**config.mk**
```make
export PLATFORM = asap7
export DESIGN_NAME = mem_access_unit
export DESIGN_NICKNAME = d
export VERILOG_FILES = /design/src/rtl/y86_pkg.sv /design/src/rtl/mem_op_decode.sv /design/src/rtl/mem_access_unit.sv
export SDC_FILE = /design/constraint.sdc
export NUM_CORES = 1
export LEC_CHECK = 0
export BUFFER_PORTS_ARGS = -buffer_cell BUFx4_ASAP7_75t_R
export CAP_MARGIN = 20
export CELL_PAD_IN_SITES_DETAIL_PLACEMENT = 0
export CELL_PAD_IN_SITES_GLOBAL_PLACEMENT = 1
export CORE_MARGIN = 1.2
export CORE_UTILIZATION = 36
export CORNER = WC
export DETAILED_ROUTE_END_ITERATION = 10
export GPL_ROUTABILITY_DRIVEN = 1
export PLACE_DENSITY = 0.8
export SLEW_MARGIN = 30
export SYNTH_ARGS = -nofsm -noshare
export SYNTH_HDL_FRONTEND = slang
export SYNTH_HIERARCHICAL = 1
export SYNTH_MINIMUM_KEEP_SIZE = 0
export SYNTH_SLANG_ARGS = --single-unit
```
**constraint.sdc**
```tcl
# times in ps, capacitances in fF
create_clock -name clk -period 970 [get_ports clk]
set_input_delay 97 -clock clk [delete_from_list [all_inputs] [get_ports clk]]
set_output_delay 97 -clock clk [all_outputs]
set_load 5 [all_outputs]
```
**src/rtl/y86_pkg.sv**
```systemverilog
// Purpose: shared Y86-64 constants (icodes, status codes) and the memory-access FSM state type.
// Latency: n/a (declarations only).
// Backpressure: n/a.
package y86_pkg;

    // Instruction codes that touch data memory
    localparam logic [3:0] I_RMMOVQ = 4'h4;
    localparam logic [3:0] I_MRMOVQ = 4'h5;
    localparam logic [3:0] I_CALL   = 4'h8;
    localparam logic [3:0] I_RET    = 4'h9;
    localparam logic [3:0] I_PUSHQ  = 4'hA;
    localparam logic [3:0] I_POPQ   = 4'hB;

    // Y86 status codes
    localparam logic [2:0] S_AOK = 3'd1;
    localparam logic [2:0] S_HLT = 3'd2;
    localparam logic [2:0] S_ADR = 3'd3;
    localparam logic [2:0] S_INS = 3'd4;

    // Memory access unit states
    typedef enum logic [1:0] {
        MAU_IDLE = 2'd0,
        MAU_REQ  = 2'd1,
        MAU_DONE = 2'd2
    } mau_state_t;

endpackage

```
**src/rtl/mem_op_decode.sv**
```systemverilog
// Purpose: decode the memory operation of an instruction and bounds-check its address.
// Latency: combinational.
// Backpressure: none (pure function of its inputs).
//
// Ports:
//   icode            instruction code
//   valE/valA/valP   ALU result, register A / old %rsp, next PC
//   is_mem           instruction accesses data memory
//   is_write         access is a store
//   addr, wdata      byte address and store data
//   addr_ok          access fits inside the legal data space (always 1 for non-memory ops)
module mem_op_decode
    import y86_pkg::*;
#(
    parameter int ADDR_W    = 64,
    parameter int DATA_W    = 64,
    parameter int MEM_BYTES = 4096
) (
    input  logic [3:0]        icode,
    input  logic [ADDR_W-1:0] valE,
    input  logic [ADDR_W-1:0] valA,
    input  logic [ADDR_W-1:0] valP,
    output logic              is_mem,
    output logic              is_write,
    output logic [ADDR_W-1:0] addr,
    output logic [DATA_W-1:0] wdata,
    output logic              addr_ok
);

    // One extra bit so that an access wrapping past the top of the
    // address space lands above the limit instead of back near zero.
    localparam logic [ADDR_W:0] ACC_BYTES = (ADDR_W+1)'(DATA_W / 8);
    localparam logic [ADDR_W:0] LIMIT     = (ADDR_W+1)'(MEM_BYTES);

    logic [ADDR_W:0] end_addr;

    always_comb begin
        is_mem   = 1'b0;
        is_write = 1'b0;
        addr     = '0;
        wdata    = '0;
        case (icode)
            I_RMMOVQ, I_PUSHQ: begin
                is_mem   = 1'b1;
                is_write = 1'b1;
                addr     = valE;
                wdata    = DATA_W'(valA);
            end
            I_CALL: begin
                is_mem   = 1'b1;
                is_write = 1'b1;
                addr     = valE;
                wdata    = DATA_W'(valP);
            end
            I_MRMOVQ: begin
                is_mem = 1'b1;
                addr   = valE;
            end
            // ret and popq read from the old stack pointer, not the updated one
            I_RET, I_POPQ: begin
                is_mem = 1'b1;
                addr   = valA;
            end
            default: begin
                is_mem = 1'b0;
            end
        endcase
    end

    assign end_addr = {1'b0, addr} + ACC_BYTES;
    assign addr_ok  = !is_mem || (end_addr <= LIMIT);

endmodule

```
**src/rtl/mem_access_unit.sv**
```systemverilog
// Purpose: multi-cycle Y86-64 data-memory access with bounds check, req/ack handshake and timeout.
// Latency: non-memory or bad address -> out_valid 1 cycle after accept; memory op -> 1 + ack cycle.
// Backpressure: in_ready high only in IDLE; output pulse has no backpressure.
//
// Ports:
//   clk, rst                       clock, synchronous active-high reset
//   in_valid / in_ready            instruction handshake from the stage
//   icode, valE, valA, valP        instruction fields
//   mem_req/mem_we/mem_addr/mem_wdata   request to data memory, held until ack
//   mem_ack / mem_rdata            completion and read data from memory
//   out_valid, valM, stat          one-cycle completion pulse, read result, Y86 status
module mem_access_unit
    import y86_pkg::*;
#(
    parameter int ADDR_W    = 64,
    parameter int DATA_W    = 64,
    parameter int MEM_BYTES = 4096,
    parameter int TIMEOUT   = 255
) (
    input  logic              clk,
    input  logic              rst,
    input  logic              in_valid,
    output logic              in_ready,
    input  logic [3:0]        icode,
    input  logic [ADDR_W-1:0] valE,
    input  logic [ADDR_W-1:0] valA,
    input  logic [ADDR_W-1:0] valP,
    output logic              mem_req,
    output logic              mem_we,
    output logic [ADDR_W-1:0] mem_addr,
    output logic [DATA_W-1:0] mem_wdata,
    input  logic              mem_ack,
    input  logic [DATA_W-1:0] mem_rdata,
    output logic              out_valid,
    output logic [DATA_W-1:0] valM,
    output logic [2:0]        stat
);

    localparam int CNT_W = (TIMEOUT < 1) ? 1 : $clog2(TIMEOUT + 1);
    // Counter value in the last REQ cycle we are willing to wait
    localparam logic [CNT_W-1:0] CNT_LAST = CNT_W'(TIMEOUT - 1);

    mau_state_t        state, state_nxt;
    logic [CNT_W-1:0]  cnt, cnt_nxt;

    logic              in_ready_nxt;
    logic              mem_req_nxt;
    logic              mem_we_nxt;
    logic [ADDR_W-1:0] mem_addr_nxt;
    logic [DATA_W-1:0] mem_wdata_nxt;
    logic              out_valid_nxt;
    logic [DATA_W-1:0] valM_nxt;
    logic [2:0]        stat_nxt;

    logic              dec_is_mem;
    logic              dec_is_write;
    logic [ADDR_W-1:0] dec_addr;
    logic [DATA_W-1:0] dec_wdata;
    logic              dec_addr_ok;

    mem_op_decode #(
        .ADDR_W    (ADDR_W),
        .DATA_W    (DATA_W),
        .MEM_BYTES (MEM_BYTES)
    ) u_decode (
        .icode    (icode),
        .valE     (valE),
        .valA     (valA),
        .valP     (valP),
        .is_mem   (dec_is_mem),
        .is_write (dec_is_write),
        .addr     (dec_addr),
        .wdata    (dec_wdata),
        .addr_ok  (dec_addr_ok)
    );

    // State and output registers
    always_ff @(posedge clk) begin
        if (rst) begin
            state     <= MAU_IDLE;
            cnt       <= '0;
            in_ready  <= 1'b1;
            mem_req   <= 1'b0;
            mem_we    <= 1'b0;
            mem_addr  <= '0;
            mem_wdata <= '0;
            out_valid <= 1'b0;
            valM      <= '0;
            stat      <= S_AOK;
        end else begin
            state     <= state_nxt;
            cnt       <= cnt_nxt;
            in_ready  <= in_ready_nxt;
            mem_req   <= mem_req_nxt;
            mem_we    <= mem_we_nxt;
            mem_addr  <= mem_addr_nxt;
            mem_wdata <= mem_wdata_nxt;
            out_valid <= out_valid_nxt;
            valM      <= valM_nxt;
            stat      <= stat_nxt;
        end
    end

    // Next-state and next-output logic. Every output is registered, so the
    // values computed here describe what the outputs show in the next cycle.
    always_comb begin
        state_nxt     = state;
        cnt_nxt       = cnt;
        in_ready_nxt  = in_ready;
        mem_req_nxt   = mem_req;
        mem_we_nxt    = mem_we;
        mem_addr_nxt  = mem_addr;
        mem_wdata_nxt = mem_wdata;
        out_valid_nxt = 1'b0;
        valM_nxt      = valM;
        stat_nxt      = stat;

        case (state)
            MAU_IDLE: begin
                cnt_nxt = '0;
                if (in_valid) begin
                    in_ready_nxt = 1'b0;
                    if (dec_is_mem && dec_addr_ok) begin
                        mem_req_nxt   = 1'b1;
                        mem_we_nxt    = dec_is_write;
                        mem_addr_nxt  = dec_addr;
                        mem_wdata_nxt = dec_wdata;
                        state_nxt     = MAU_REQ;
                    end else begin
                        // Nothing to access, or the access is out of range:
                        // complete straight away without touching memory.
                        out_valid_nxt = 1'b1;
                        valM_nxt      = '0;
                        stat_nxt      = dec_is_mem ? S_ADR : S_AOK;
                        state_nxt     = MAU_DONE;
                    end
                end
            end

            MAU_REQ: begin
                // Ack is checked before the timeout so an ack in the final
                // allowed cycle still completes normally.
                if (mem_ack) begin
                    mem_req_nxt   = 1'b0;
                    out_valid_nxt = 1'b1;
                    valM_nxt      = mem_we ? '0 : mem_rdata;
                    stat_nxt      = S_AOK;
                    cnt_nxt       = '0;
                    state_nxt     = MAU_DONE;
                end else if (cnt == CNT_LAST) begin
                    mem_req_nxt   = 1'b0;
                    out_valid_nxt = 1'b1;
                    valM_nxt      = '0;
                    stat_nxt      = S_ADR;
                    cnt_nxt       = '0;
                    state_nxt     = MAU_DONE;
                end else begin
                    cnt_nxt = cnt + 1'b1;
                end
            end

            MAU_DONE: begin
                cnt_nxt      = '0;
                in_ready_nxt = 1'b1;
                state_nxt    = MAU_IDLE;
            end

            default: begin
                cnt_nxt      = '0;
                mem_req_nxt  = 1'b0;
                in_ready_nxt = 1'b1;
                state_nxt    = MAU_IDLE;
            end
        endcase
    end

endmodule

```
# After elaboration in Yosys (flattened, before gate mapping)
# Index checks and enable logic that the tools add are counted.
# Widths: inputs -> output; s select.
totals:
  regBits: 209
  latchBits: 0
  ram_bits: 0
  mem_bits_ro: 0
  inputBits: 264
  elab_cells: 77
  mem_count: 0
op_classes:
  addsub: 2
  multipliers: 0
  div_mod_pow: 0
  n_lt_le_gt_ge: 1
  n_eq_ne: 13
  shifts: 0
  n_mux: 33
  n_bitwise: 2
  reduce_logical: 16
op_table:
  columns: ["cell", "count"]
  rows:
  - ["$pmux 64 s2", 3]
  - ["$mux 64", 5]
  - ["$add 64x4->65 const B", 1]
  - ["$le 65x13->1 const B", 1]
  - ["$eq 4x4->1 const B", 4]
  - ["$mux 3", 4]
  - ["$mux 1", 11]
  - ["$mux 2", 5]
  - ["$add 8x1->8 const B", 1]
  - ["$eq 4x3->1 const B", 2]
  - ["$eq 8x8->1 const B", 1]
  - ["$reduce_and 4->1", 2]
  - ["$reduce_or 4->1", 2]
  - ["$ne 2x2->1 const B", 3]
  - ["$pmux 3 s2", 1]
  - ["$reduce_or 6->1", 1]
  - ["$pmux 1 s2", 2]
  - ["$pmux 2 s2", 1]
  - ["$reduce_and 2->1", 2]
  - ["$reduce_or 2->1", 2]
  - ["$ne 3x3->1 const B", 1]
  - ["$pmux 1 s3", 1]
  - ["$reduce_and 3->1", 1]
  - ["$reduce_or 3->1", 1]
  - ["8 further kinds", 9]

# Longest topological paths before layout
# Gate-level depths: netlist of run 1.
depth:
  depth_word: 10
  mapped_depth: 23
  ltp_nobuf: 16

# Modules after synthesis
# Netlist of run 1, hierarchy kept.
modules_own_cells:
  columns: ["mod", "n_inst", "cells_each", "area_each_um2", "seq_area_each_um2"]
  rows:
  - ["mem_access_unit", 1, 1048, 128.727, 60.361]
  - ["mem_op_decode", 1, 620, 65.989, 0.000]

# Least setup slack after synthesis of run 1
# Ideal clock, no wire load.
synth_path:
  path_kind: "in2reg"
  startpoint: "in icode[1]"
  endpoint: "reg valM[55]"
  setup_ps: 27.3
  arrival_time_ps: 993.3
  required_time_ps: 942.7
  path_slack_ps: -50.6
  stages: 22
  cell_sequence: "INVx1 > AND3x2 > BUFx12f > BUFx12f > BUFx12f > AOI22x1 > INVx4 > AND4x2 > AND4x2 > AND4x2 > AND2x4 > AND5x2 > XNOR2x1 > AND4x1 > AND5x2 > AND4x1 > AO211x2 > AO21x2 > BUFx12f > BUFx12f > AO32x1 > BUFx3"
synth_via:
  elab_chain_len: 9
synth_rtl:
  columns: ["item", "line", "rtl"]
  rows:
  - ["start: declaration", "mem_access_unit.sv:24", "input logic [3:0] icode,"]
  - ["$eq 4x3->1 or $eq 4x4->1 (tied branches)", "mem_op_decode.sv:42", "case (icode)"]
  - ["$reduce_or 4->1 (no line) or $reduce_or 2->1 (tied branches)", null, null]
  - ["$pmux 64 s2 (*)", "mem_op_decode.sv:42", null]
  - ["via dec_addr[11]", "mem_access_unit.sv:57", "logic [ADDR_W-1:0] dec_addr;"]
  - ["$add 64x4->65 (*)", "mem_op_decode.sv:70", "assign end_addr = {1'b0, addr} + ACC_BYTES;"]
  - ["$le 65x13->1 (*)", "mem_op_decode.sv:71", "assign addr_ok = !is_mem || (end_addr <= LIMIT);"]
  - ["$logic_or 1x1->1 (*)", "mem_op_decode.sv:71", null]
  - ["via dec_addr_ok", "mem_access_unit.sv:59", "logic dec_addr_ok;"]
  - ["$logic_and 1x1->1 (*)", "mem_access_unit.sv:123", "if (dec_is_mem && dec_addr_ok) begin"]
  - ["$ne 2x2->1 (no line) (*)", null, null]
  - ["$reduce_and 4->1 (no line) (*)", null, null]
  - ["end signal: assignment", "mem_access_unit.sv:99", "valM <= valM_nxt;"]
  - ["end: declaration", "mem_access_unit.sv:35", "output logic [DATA_W-1:0] valM,"]
# The timed path passes the listed nets; every way through them passes the cells marked *.
# A chain may end at the register's enable or synchronous reset.

# Worst setup path after layout of run 1
layout_path:
  startpoint: "in icode[1]"
  endpoint: "reg valM[26]"
# Same word-level chain as after synthesis.

==> impl_metrics.env, run 1 <==
export IMPL_ctsResizeCount=0
export IMPL_grt_max_degree=133
export IMPL_worst_slew_pin_slew_ps=223
export IMPL_seq_area_frac_synth_pct=31.0
export IMPL_synth_top_cells_by_count="280 x BUFx2, 213 x INVx1, 207 x DFFHQNx1, 196 x AO21x1, 132 x OA211x2"
export IMPL_finalClockSkew_ps=11.5
export IMPL_worstHoldPathType="in -> reg"
export IMPL_path_class="in -> reg"
export IMPL_core_sq_um=532
export IMPL_swShare_pct=25.2
export IMPL_status="finished clean"
export IMPL_cp_required_ps=1062
export IMPL_period_share_pct=98.6
export IMPL_hold_slack_ps=8.48
export IMPL_hold_viol=0
export IMPL_clock_latency_ps=123
export IMPL_cp_data_arrival_time_ps=1049
export IMPL_place_worst_setup_slack_ps=-102
export IMPL_synthTopCellsByArea="DFFHQNx1 31%, BUFx2 10%, AO21x1 8.8%"
export IMPL_finalWeightedCongestion=0.644
export IMPL_hpwlAfterDp_um=5370
export IMPL_power_density_nw_per_um2=1880
export IMPL_rsz0062_at_grt="no"
export IMPL_critPathLaunchType="input pin"
export IMPL_cts_root_buf="BUFx8"
export IMPL_num_rows=85
export IMPL_p_clk_share_pct=38.3
export IMPL_internal_power_mw=0.340
export IMPL_fin_ws_ps=13.1
export IMPL_netlist_area_sq_um=195
export IMPL_io_pins=463
export IMPL_finalNetCount=2269
export IMPL_hold_buffers=0
export IMPL_cts_buffers=15
export IMPL_synth_largest_area_cell="DFFHQNx1"
export IMPL_firstDrtPassIters=5
export IMPL_peakVddDrop_v=0.00102
export IMPL_area_growth_pct=25.4
export IMPL_finalCoreUtilization_pct=45.9
export IMPL_max_clock_freq_ghz=1.05
export IMPL_postRouteAntennaNets=0
export IMPL_port_buffers=460
export IMPL_cts_path_max_buffers=3
export IMPL_synth_cells=1668
export IMPL_p_sw_mw=0.116
export IMPL_worstSetupEndpointType="flip-flop"
export IMPL_pwr_share_seq_pct=43.6
export IMPL_fillers=2689
export IMPL_die_y_um=25.7
export IMPL_grt_pass1_vias=15300
export IMPL_multi_input_area_sq_um=95.6
export IMPL_postCtsSetupRepairBufs=0
export IMPL_drt_iter0_drc=377
export IMPL_finalSetupViolCount=0
export IMPL_p_leak_nw=3920
export IMPL_drive_above_1_share_pct=51.0
export IMPL_setup_tns_ps=0
export IMPL_grt_overflow=0
export IMPL_synth_cell_type_count=47
export IMPL_syn_area_per_cell_sq_um=0.117
export IMPL_relSlewSlack_pct=30.5
export IMPL_finalMaxSlewViolations=0
export IMPL_cts_tree="done"
export IMPL_finalWirelength_um=6520
export IMPL_critPathMaxFanout=46
export IMPL_htreeDepth=1
export IMPL_grt_first_pass_wirelength_um=9350
export IMPL_drc_errors=0
export IMPL_synthDominantCellAreaShare_pct=31.0
export IMPL_yosysMostFrequentCell="BUFx2"
export IMPL_synth_async_sr_flop_share_pct=0
export IMPL_seqCellArea_sq_um=60.4
export IMPL_p_comb_share_pct=18.1
export IMPL_grtUsageTotal_pct=11.3
export IMPL_clkTransAtPathRegs_ps=22
export IMPL_via_count=17100
export IMPL_fin_crit_ps=957
export IMPL_fp_dieW_um=25.7
export IMPL_cap_violations=0
export IMPL_vias_per_cell=7.83
export IMPL_antenna_cells=0
export IMPL_yosysWarningCount=33
export IMPL_synth_ff_latch_count=207
export IMPL_synth_nets=1932
export IMPL_die_area_sq_um=658
export IMPL_initial_core_util_pct=36.6
export IMPL_cts_sinks=207
export IMPL_synth_ff_type="DFFHQNx1"
export IMPL_fin_total_pwr_mw=0.460
export IMPL_wl_per_cell_um=2.99
## sequential cells by signal, summed over array words and instances (netlist names)
| register | cells |
|---|---|
| mem_addr | 64 |
| mem_wdata | 64 |
| valM | 64 |
| cnt | 8 |
| state | 2 |
| in_ready | 1 |
| mem_req | 1 |
| mem_we | 1 |
| out_valid | 1 |
| stat | 1 |
## worst max-delay path: stages
cell and delay, ps:
BUFx4 45, INVx11 12, AND3x4 72, BUFx12f 49, BUFx6f 33, AOI22x1 23
INVx2 17, BUFx3 26, AND4x1 59, AND3x1 62, AND5x2 61, XNOR2x2 38
AND4x1 47, AND4x1 44, AND3x1 44, AND5x2 50, AND4x2 70, AO211x2 45
AO21x2 31, BUFx6f 48, AO32x1 51
## logic make-up (layout without fill, tap and decap cells)
logic type	after synthesis	in the layout	share of synthesized area, %
buf+inv	591	937	20.4
compound gates	554	554	31.5
xor+xnor	27	27	2.23
simple gates	287	287	14.8
flops	207	207	31.0
other cells	2	2	0.0449
## cell type report
class | instances | share of cell area [%]
tap | 170 | 2.03
clock inverter | 6 | 0.472
sequential | 207 | 24.7
clock buffer | 20 | 2.26
multi-input combinational | 868 | 39.2
tie | 2 | 0.0358
timing repair buffer | 667 | 26.6
inverter | 244 | 4.69
## power by group through the flow
stage | sequential [mW] | combinational [mW] | clock [mW]
floorplan | 0.207 | 0.0478 | 0
global placement | 0.207 | 0.0817 | 0
detailed placement | 0.207 | 0.0818 | 0
CTS | 0.200 | 0.0820 | 0.179
global route | 0.200 | 0.0861 | 0.185
finish | 0.200 | 0.0834 | 0.176
## final timing paths
kind	from	depth (start not counted)	slack (ps)	endpoint
worst max-delay path	icode[1]	21	13	valM[26]
worst min-delay path	rst	2	8	out_valid
worst max register to register	cnt[1]	5	524	valM[23]
worst min register to register	valM[17]	2	99	valM[17]
## placed cells by master (no fill, tap or decap), drive strengths merged, types with 2 or more instances in the layout
master   Yosys  layout
NOR3         2       2
OA22         5       5
INV        244     248
OR2          6       6
AND4        65      65
AND2        90      90
DFFHQN     207     207
OA21         8       8
AO32        94      94
AND3        45      45
AO21       197     197
AOI22       35      35
XOR2         3       3
OA31         4       4
CKINVDC      0       2
BUF        347     687
NAND3        5       5
OR5          6       6
XNOR2       24      24
AOI21       12      12
AND5        25      25
AO22        64      64
NOR2         4       4
OA211      132     132
OR3          8       8
NAND2       15      15
OR4         16      16
## stage by stage
stage,instances,instance area [sq um]
6_report,2184,244
5_1_grt,2184,244
4_1_cts,2182,243
3_5_place_dp,2156,237
3_3_place_gp,2156,237
2_1_floorplan,1668,196
## routing by layer
metal	GRT usage, %	vias up	wire, um
M1	-	6388	-
M2	23.9	8929	2260
M3	21.1	1518	2870
M4	7.08	260	1060
M5	3.38	2	330
M6	0	0	0
M7	0	-	0
Note: power is estimated with default switching activity, not from simulation.
==> inputs of run 2 (changes only) <==
--- a/config.mk
+++ b/config.mk
@@ -10,11 +10,12 @@
 export CELL_PAD_IN_SITES_DETAIL_PLACEMENT = 0
 export CELL_PAD_IN_SITES_GLOBAL_PLACEMENT = 1
 export CORE_MARGIN = 1.2
-export CORE_UTILIZATION = 36
+export CORE_UTILIZATION = 37
 export CORNER = WC
+export CTS_BUF_LIST = BUFx8_ASAP7_75t_R
 export DETAILED_ROUTE_END_ITERATION = 10
 export GPL_ROUTABILITY_DRIVEN = 1
-export PLACE_DENSITY = 0.8
+export PLACE_DENSITY = 0.82
 export SLEW_MARGIN = 30
 export SYNTH_ARGS = -nofsm -noshare
 export SYNTH_HDL_FRONTEND = slang
==> run 2 against run 1 <==
Setup slack gained 5.7 ps. Count of clock-buffer cells in the layout grew 14. Wire length up 0.66%. Maximum frequency rose by 0.60%. Die area fell by 2.4%.
==> impl_metrics.env, run 2 (synthesized netlist as in run 1, its figures left out) <==
export IMPL_status="finished clean"
export IMPL_setup_tns_ps=0
export IMPL_num_rows=84
export IMPL_cts_buffers=27
export IMPL_m2Wirelength_um=2190
export IMPL_clock_latency_ps=124
export IMPL_antenna_cells=0
export IMPL_peakVddDrop_v=0.000750
export IMPL_die_y_um=25.3
export IMPL_cts_root_buf="BUFx8"
export IMPL_area_growth_pct=26.3
export IMPL_ctsResizeCount=0
export IMPL_grt_overflow=0
export IMPL_max_clock_freq_ghz=1.05
export IMPL_drc_errors=0
export IMPL_maxUsedRoutingLayer="M5"
export IMPL_hold_slack_ps=15.5
export IMPL_cap_violations=0
export IMPL_initial_core_util_pct=37.5
export IMPL_cp_data_arrival_time_ps=1049
export IMPL_via_count=17400
export IMPL_worstHoldPathType="in -> reg"
export IMPL_fillers=2622
export IMPL_postCtsSetupRepairBufs=0
export IMPL_final_cells=2224
export IMPL_final_cell_mix="460 x BUFx4, 216 x INVx1, 207 x DFFHQNx1"
export IMPL_finalClockSkew_ps=7.81
export IMPL_hold_viol=0
export IMPL_rsz0062_at_grt="no"
export IMPL_finalSetupViolCount=0
export IMPL_grt_max_degree=132
export IMPL_top_regs="mem_addr (64), mem_wdata (64), valM (64)"
export IMPL_drive_above_1_share_pct=51.7
export IMPL_cts_path_max_buffers=3
export IMPL_cts_tree="done"
export IMPL_wl_m4_um=1150
export IMPL_core_sq_um=519
export IMPL_htreeDepth=1
export IMPL_die_area_sq_um=642
export IMPL_p_leak_nw=3950
export IMPL_grtUsageTotal_pct=11.7
export IMPL_period_share_pct=98.1
export IMPL_finalNetCount=2304
export IMPL_wl_per_cell_um=2.95
export IMPL_relSlewSlack_pct=24.3
export IMPL_wl_m3_um=2850
export IMPL_finalWirelength_um=6570
export IMPL_worst_slew_pin_slew_ps=242
export IMPL_fin_ws_ps=18.8
export IMPL_grt_pass1_vias=15800
export IMPL_fp_dieW_um=25.3
export IMPL_hpwlAfterDp_um=5390
export IMPL_clkTransAtPathRegs_ps=22
export IMPL_cts_sinks=207
export IMPL_worstSetupEndpointType="flip-flop"
export IMPL_dp_cells=2176
export IMPL_postRouteAntennaNets=0
export IMPL_hold_buffers=0
export IMPL_critPathMaxFanout=43
export IMPL_path_class="in -> reg"
export IMPL_vias_per_cell=7.82
export IMPL_final_common_cell="BUFx4"
export IMPL_place_worst_setup_slack_ps=-93.7
export IMPL_grt_first_pass_wirelength_um=9390
export IMPL_fin_crit_ps=951
export IMPL_io_pins=463
export IMPL_critPathLaunchType="input pin"
export IMPL_finalMaxSlewViolations=0
export IMPL_port_buffers=460
export IMPL_power_density_nw_per_um2=1840
export IMPL_firstDrtPassIters=4
export IMPL_cp_required_ps=1068
export IMPL_finalWeightedCongestion=0.645
export IMPL_drt_iter0_drc=410
run 2: cell count changes in the layout (fill, tap and decap cells not counted), moves of 6 or more:
cell	previous run	this run
BUFx8	3	34
BUFx2	155	165
INVx1	210	216
BUFx3	23	31
BUFx16f	14	2
run 2: worst paths after layout:
kind,to,slack [ps],depth (start not counted),from
setup / recovery,valM[31],19,20,icode[1]
hold / removal,valM[6],16,2,mem_rdata[6]
setup reg to reg,valM[18],440,4,state[0]
hold reg to reg,valM[24],100,2,valM[24]
run 2: final cells by class:
| cell class | count | area, sq um | area share [%] |
|---|---|---|---|
| Inverter | 244 | 11.4 | 4.65 |
| Sequential cell | 207 | 60.4 | 24.5 |
| Tie cell | 2 | 0.0875 | 0.0356 |
| Timing Repair Buffer | 690 | 67.0 | 27.2 |
| Clock inverter | 11 | 0.627 | 0.255 |
| Tap cell | 168 | 4.90 | 1.99 |
| Clock buffer | 34 | 5.95 | 2.42 |
| Multi-Input combinational cell | 868 | 95.6 | 38.9 |
run 2: per-layer routing:
metal	up-vias	global-route usage, %
M7	-	0
M6	0	0
M5	0	3.71
M4	318	7.98
M3	1549	22.0
M2	9063	24.1
M1	6467	-
run 2: where the power goes:
part           leakage [nW]  total (mW)  internal (mW)  switching, mW
Clock                   120       0.168         0.0946         0.0735
Combinational          3310      0.0852         0.0441         0.0378
Sequential              519       0.200          0.200       0.000122
Total                  3950       0.454          0.338          0.111
run 2: critical path, cell delays in order:
cell	delay, ps
BUFx4	45
INVx11	12
AND3x4	71
BUFx6f	62
BUFx3	44
BUFx2	35
AO32x1	53
AND2x2	40
BUFx2	31
AND4x1	51
AND5x1	66
XNOR2x2	37
AND4x1	47
AND3x1	42
AND5x2	50
AND4x2	72
AO211x2	46
AO21x2	31
BUFx6f	47
AO32x1	48
run 2: per-stage QoR:
step | instance area (sq um) | utilization [%] | total power, mW
final | 246 | 47.4 | 0.454
after global placement | 238 | 45.9 | 0.290
after global routing | 246 | 47.4 | 0.465
after detailed placement | 239 | 46.0 | 0.290
after floorplan | 196 | - | 0.255
after CTS | 245 | 47.2 | 0.454
==> inputs of run 3 (changes only) <==
--- a/config.mk
+++ b/config.mk
@@ -15,7 +15,7 @@
 export CTS_BUF_LIST = BUFx8_ASAP7_75t_R
 export DETAILED_ROUTE_END_ITERATION = 10
 export GPL_ROUTABILITY_DRIVEN = 1
-export PLACE_DENSITY = 0.82
+export PLACE_DENSITY = 0.79
 export SLEW_MARGIN = 30
 export SYNTH_ARGS = -nofsm -noshare
 export SYNTH_HDL_FRONTEND = slang
==> run 3 against run 2 <==
Global-route usage increased by 0.14 points. Largest cell class unchanged. Maximum frequency increased by 2.0%. Count of clock-buffer cells in the layout decreased by 2. Setup slack improved by 19 ps. Die area unchanged.
==> impl_metrics.env, run 3 (synthesized netlist as in run 1, its figures left out) <==
export IMPL_status="finished clean"
export IMPL_power_density_nw_per_um2=1840
export IMPL_drive_above_1_share_pct=51.7
export IMPL_clkTransAtPathRegs_ps=22
export IMPL_fin_ws_ps=37.4
export IMPL_ctsResizeCount=0
export IMPL_final_common_cell="BUFx4"
export IMPL_p_clk_share_pct=36.8
export IMPL_rr_startpoint="state[0]"
export IMPL_hp_start="mem_rdata[2]"
export IMPL_finalMaxSlewViolations=0
export IMPL_die_y_um=25.3
export IMPL_peakVddDrop_v=0.000694
export IMPL_place_worst_setup_slack_ps=-76.9
export IMPL_vias_per_cell=7.74
export IMPL_dpl_cell_area_sq_um=238
export IMPL_top_regs="mem_addr (64), mem_wdata (64), valM (64)"
export IMPL_finalWirelength_um=6600
export IMPL_antenna_cells=0
export IMPL_r2r_end="valM[19]"
export IMPL_critPathLaunchType="input pin"
export IMPL_final_cell_mix="460 x BUFx4, 218 x INVx1, 207 x DFFHQNx1"
export IMPL_worstSetupEndpointType="flip-flop"
export IMPL_drc_errors=0
export IMPL_grt_overflow=0
export IMPL_io_pins=463
export IMPL_period_share_pct=96.1
export IMPL_firstDrtPassIters=4
export IMPL_worst_r2r_setup_slack_ps=450
export IMPL_p_comb_share_pct=19.0
export IMPL_postRouteAntennaNets=0
export IMPL_hold_slack_ps=15.0
export IMPL_cts_buffers=28
export IMPL_min_path_cells=2
export IMPL_cp_required_ps=1067
export IMPL_hpwlAfterDp_um=5410
export IMPL_relSlewSlack_pct=27.1
export IMPL_internal_power_mw=0.335
export IMPL_finalNetCount=2307
export IMPL_rr_worst_depth=4
export IMPL_area_growth_pct=26.6
export IMPL_wl_per_cell_um=2.96
export IMPL_p_leak_nw=3950
export IMPL_stdcell_area_sq_um=246
export IMPL_pwr_share_seq_pct=44.2
export IMPL_num_rows=84
export IMPL_cts_path_max_buffers=3
export IMPL_wl_m4_um=1140
export IMPL_crit_start="icode[1]"
export IMPL_finalClockSkew_ps=8.34
export IMPL_wl_m3_um=2750
export IMPL_rsz0062_at_grt="no"
export IMPL_initial_core_util_pct=37.5
export IMPL_drt_iter0_drc=449
export IMPL_fp_dieW_um=25.3
export IMPL_m2Wirelength_um=2230
export IMPL_grt_max_degree=134
export IMPL_max_clock_freq_ghz=1.07
export IMPL_clock_latency_ps=125
export IMPL_grtUsageTotal_pct=11.9
export IMPL_finalSetupViolCount=0
export IMPL_fin_crit_ps=933
export IMPL_p_sw_mw=0.114
export IMPL_grt_first_pass_wirelength_um=9500
export IMPL_cts_tree="done"
export IMPL_critPathMaxFanout=43
export IMPL_via_count=17300
export IMPL_worst_slew_pin_slew_ps=233
export IMPL_path_class="in -> reg"
export IMPL_hold_end="valM[2]"
export IMPL_swShare_pct=25.1
export IMPL_worstHoldPathType="in -> reg"
export IMPL_cap_violations=0
export IMPL_grt_pass1_vias=15800
export IMPL_port_buffers=460
export IMPL_cts_sinks=207
export IMPL_finalWeightedCongestion=0.653
export IMPL_core_sq_um=519
export IMPL_hold_viol=0
export IMPL_cts_root_buf="BUFx8"
export IMPL_cp_data_arrival_time_ps=1030
export IMPL_die_area_sq_um=642
export IMPL_htreeDepth=1
==> run 3: changes by cell type in the layout (fill, tap and decap cells not counted), sizes merged <==
cell / change
CKINVDC: +1
INV: +5
==> run 3: metal layers <==
metal / track usage, % / share of wire (%) / vias to the layer above
M6: 0 / 0 / 0
M4: 7.99 / 17 / 326
M1: - / - / 6474
M7: 0 / 0 / -
M5: 5.09 / 7.4 / 0
M2: 24.7 / 34 / 8981
M3: 21.1 / 42 / 1487
==> run 3: worst max path at each step <==
stage	slack, ps	end	depth (start not counted)
global route	30	mem_wdata[28]	19
CTS	57	valM[27]	20
finish	37	valM[27]	19
floorplan	-1	valM[55]	21
detailed placement	-77	valM[27]	20
global placement	-71	valM[31]	19
==> run 3: metrics by stage <==
| step | instances | total power, mW | utilization (%) | TNS [ps] |
|---|---|---|---|---|
| floorplan | 1668 | 0.255 | - | -8.43 |
| finish | 2230 | 0.453 | 47.5 | 0 |
| CTS | 2226 | 0.453 | 47.2 | 0 |
| global route | 2230 | 0.465 | 47.5 | 0 |
| global placement | 2176 | 0.291 | 45.9 | -11964 |
| detailed placement | 2176 | 0.291 | 45.9 | -12933 |
==> run 3: timing repair <==
item / in CTS / in global routing
hold buffers: 1 / 0
setup buffers: 0 / 0
hold endpoints to repair: 2 / 0
==> run 3: layout make-up <==
| type | instances | area (sq um) |
|---|---|---|
| Clock buffer | 32 | 5.60 |
| Clock inverter | 17 | 1.21 |
| Fill cell | 2697 | 273 |
| Inverter | 244 | 11.4 |
| Multi-Input combinational cell | 868 | 95.6 |
| Sequential cell | 207 | 60.4 |
| Tap cell | 168 | 4.90 |
| Tie cell | 2 | 0.0875 |
| Timing Repair Buffer | 692 | 67.3 |
==> run 3: power groups by stage <==
stage               registers [mW]  clock network, mW  logic, mW
floorplan                    0.207                  0     0.0478
global placement             0.207                  0     0.0840
detailed placement           0.207                  0     0.0842
CTS                          0.200              0.169     0.0844
global route                 0.200              0.176     0.0888
finish                       0.200              0.166     0.0860
==> run 3: worst max-delay path, cell delays in order <==
cell and delay [ps]:
BUFx4 45, INVx11 12, AND3x4 64, AOI22x1 42, INVx1 29, AND4x1 57
BUFx3 46, AND4x1 80, XNOR2x2 52, AND5x1 62, AND4x1 53, AND4x1 48
AND3x1 42, AND5x2 50, AND4x2 66, AO211x2 43, AO21x2 31, BUFx6f 48
AO32x1 48
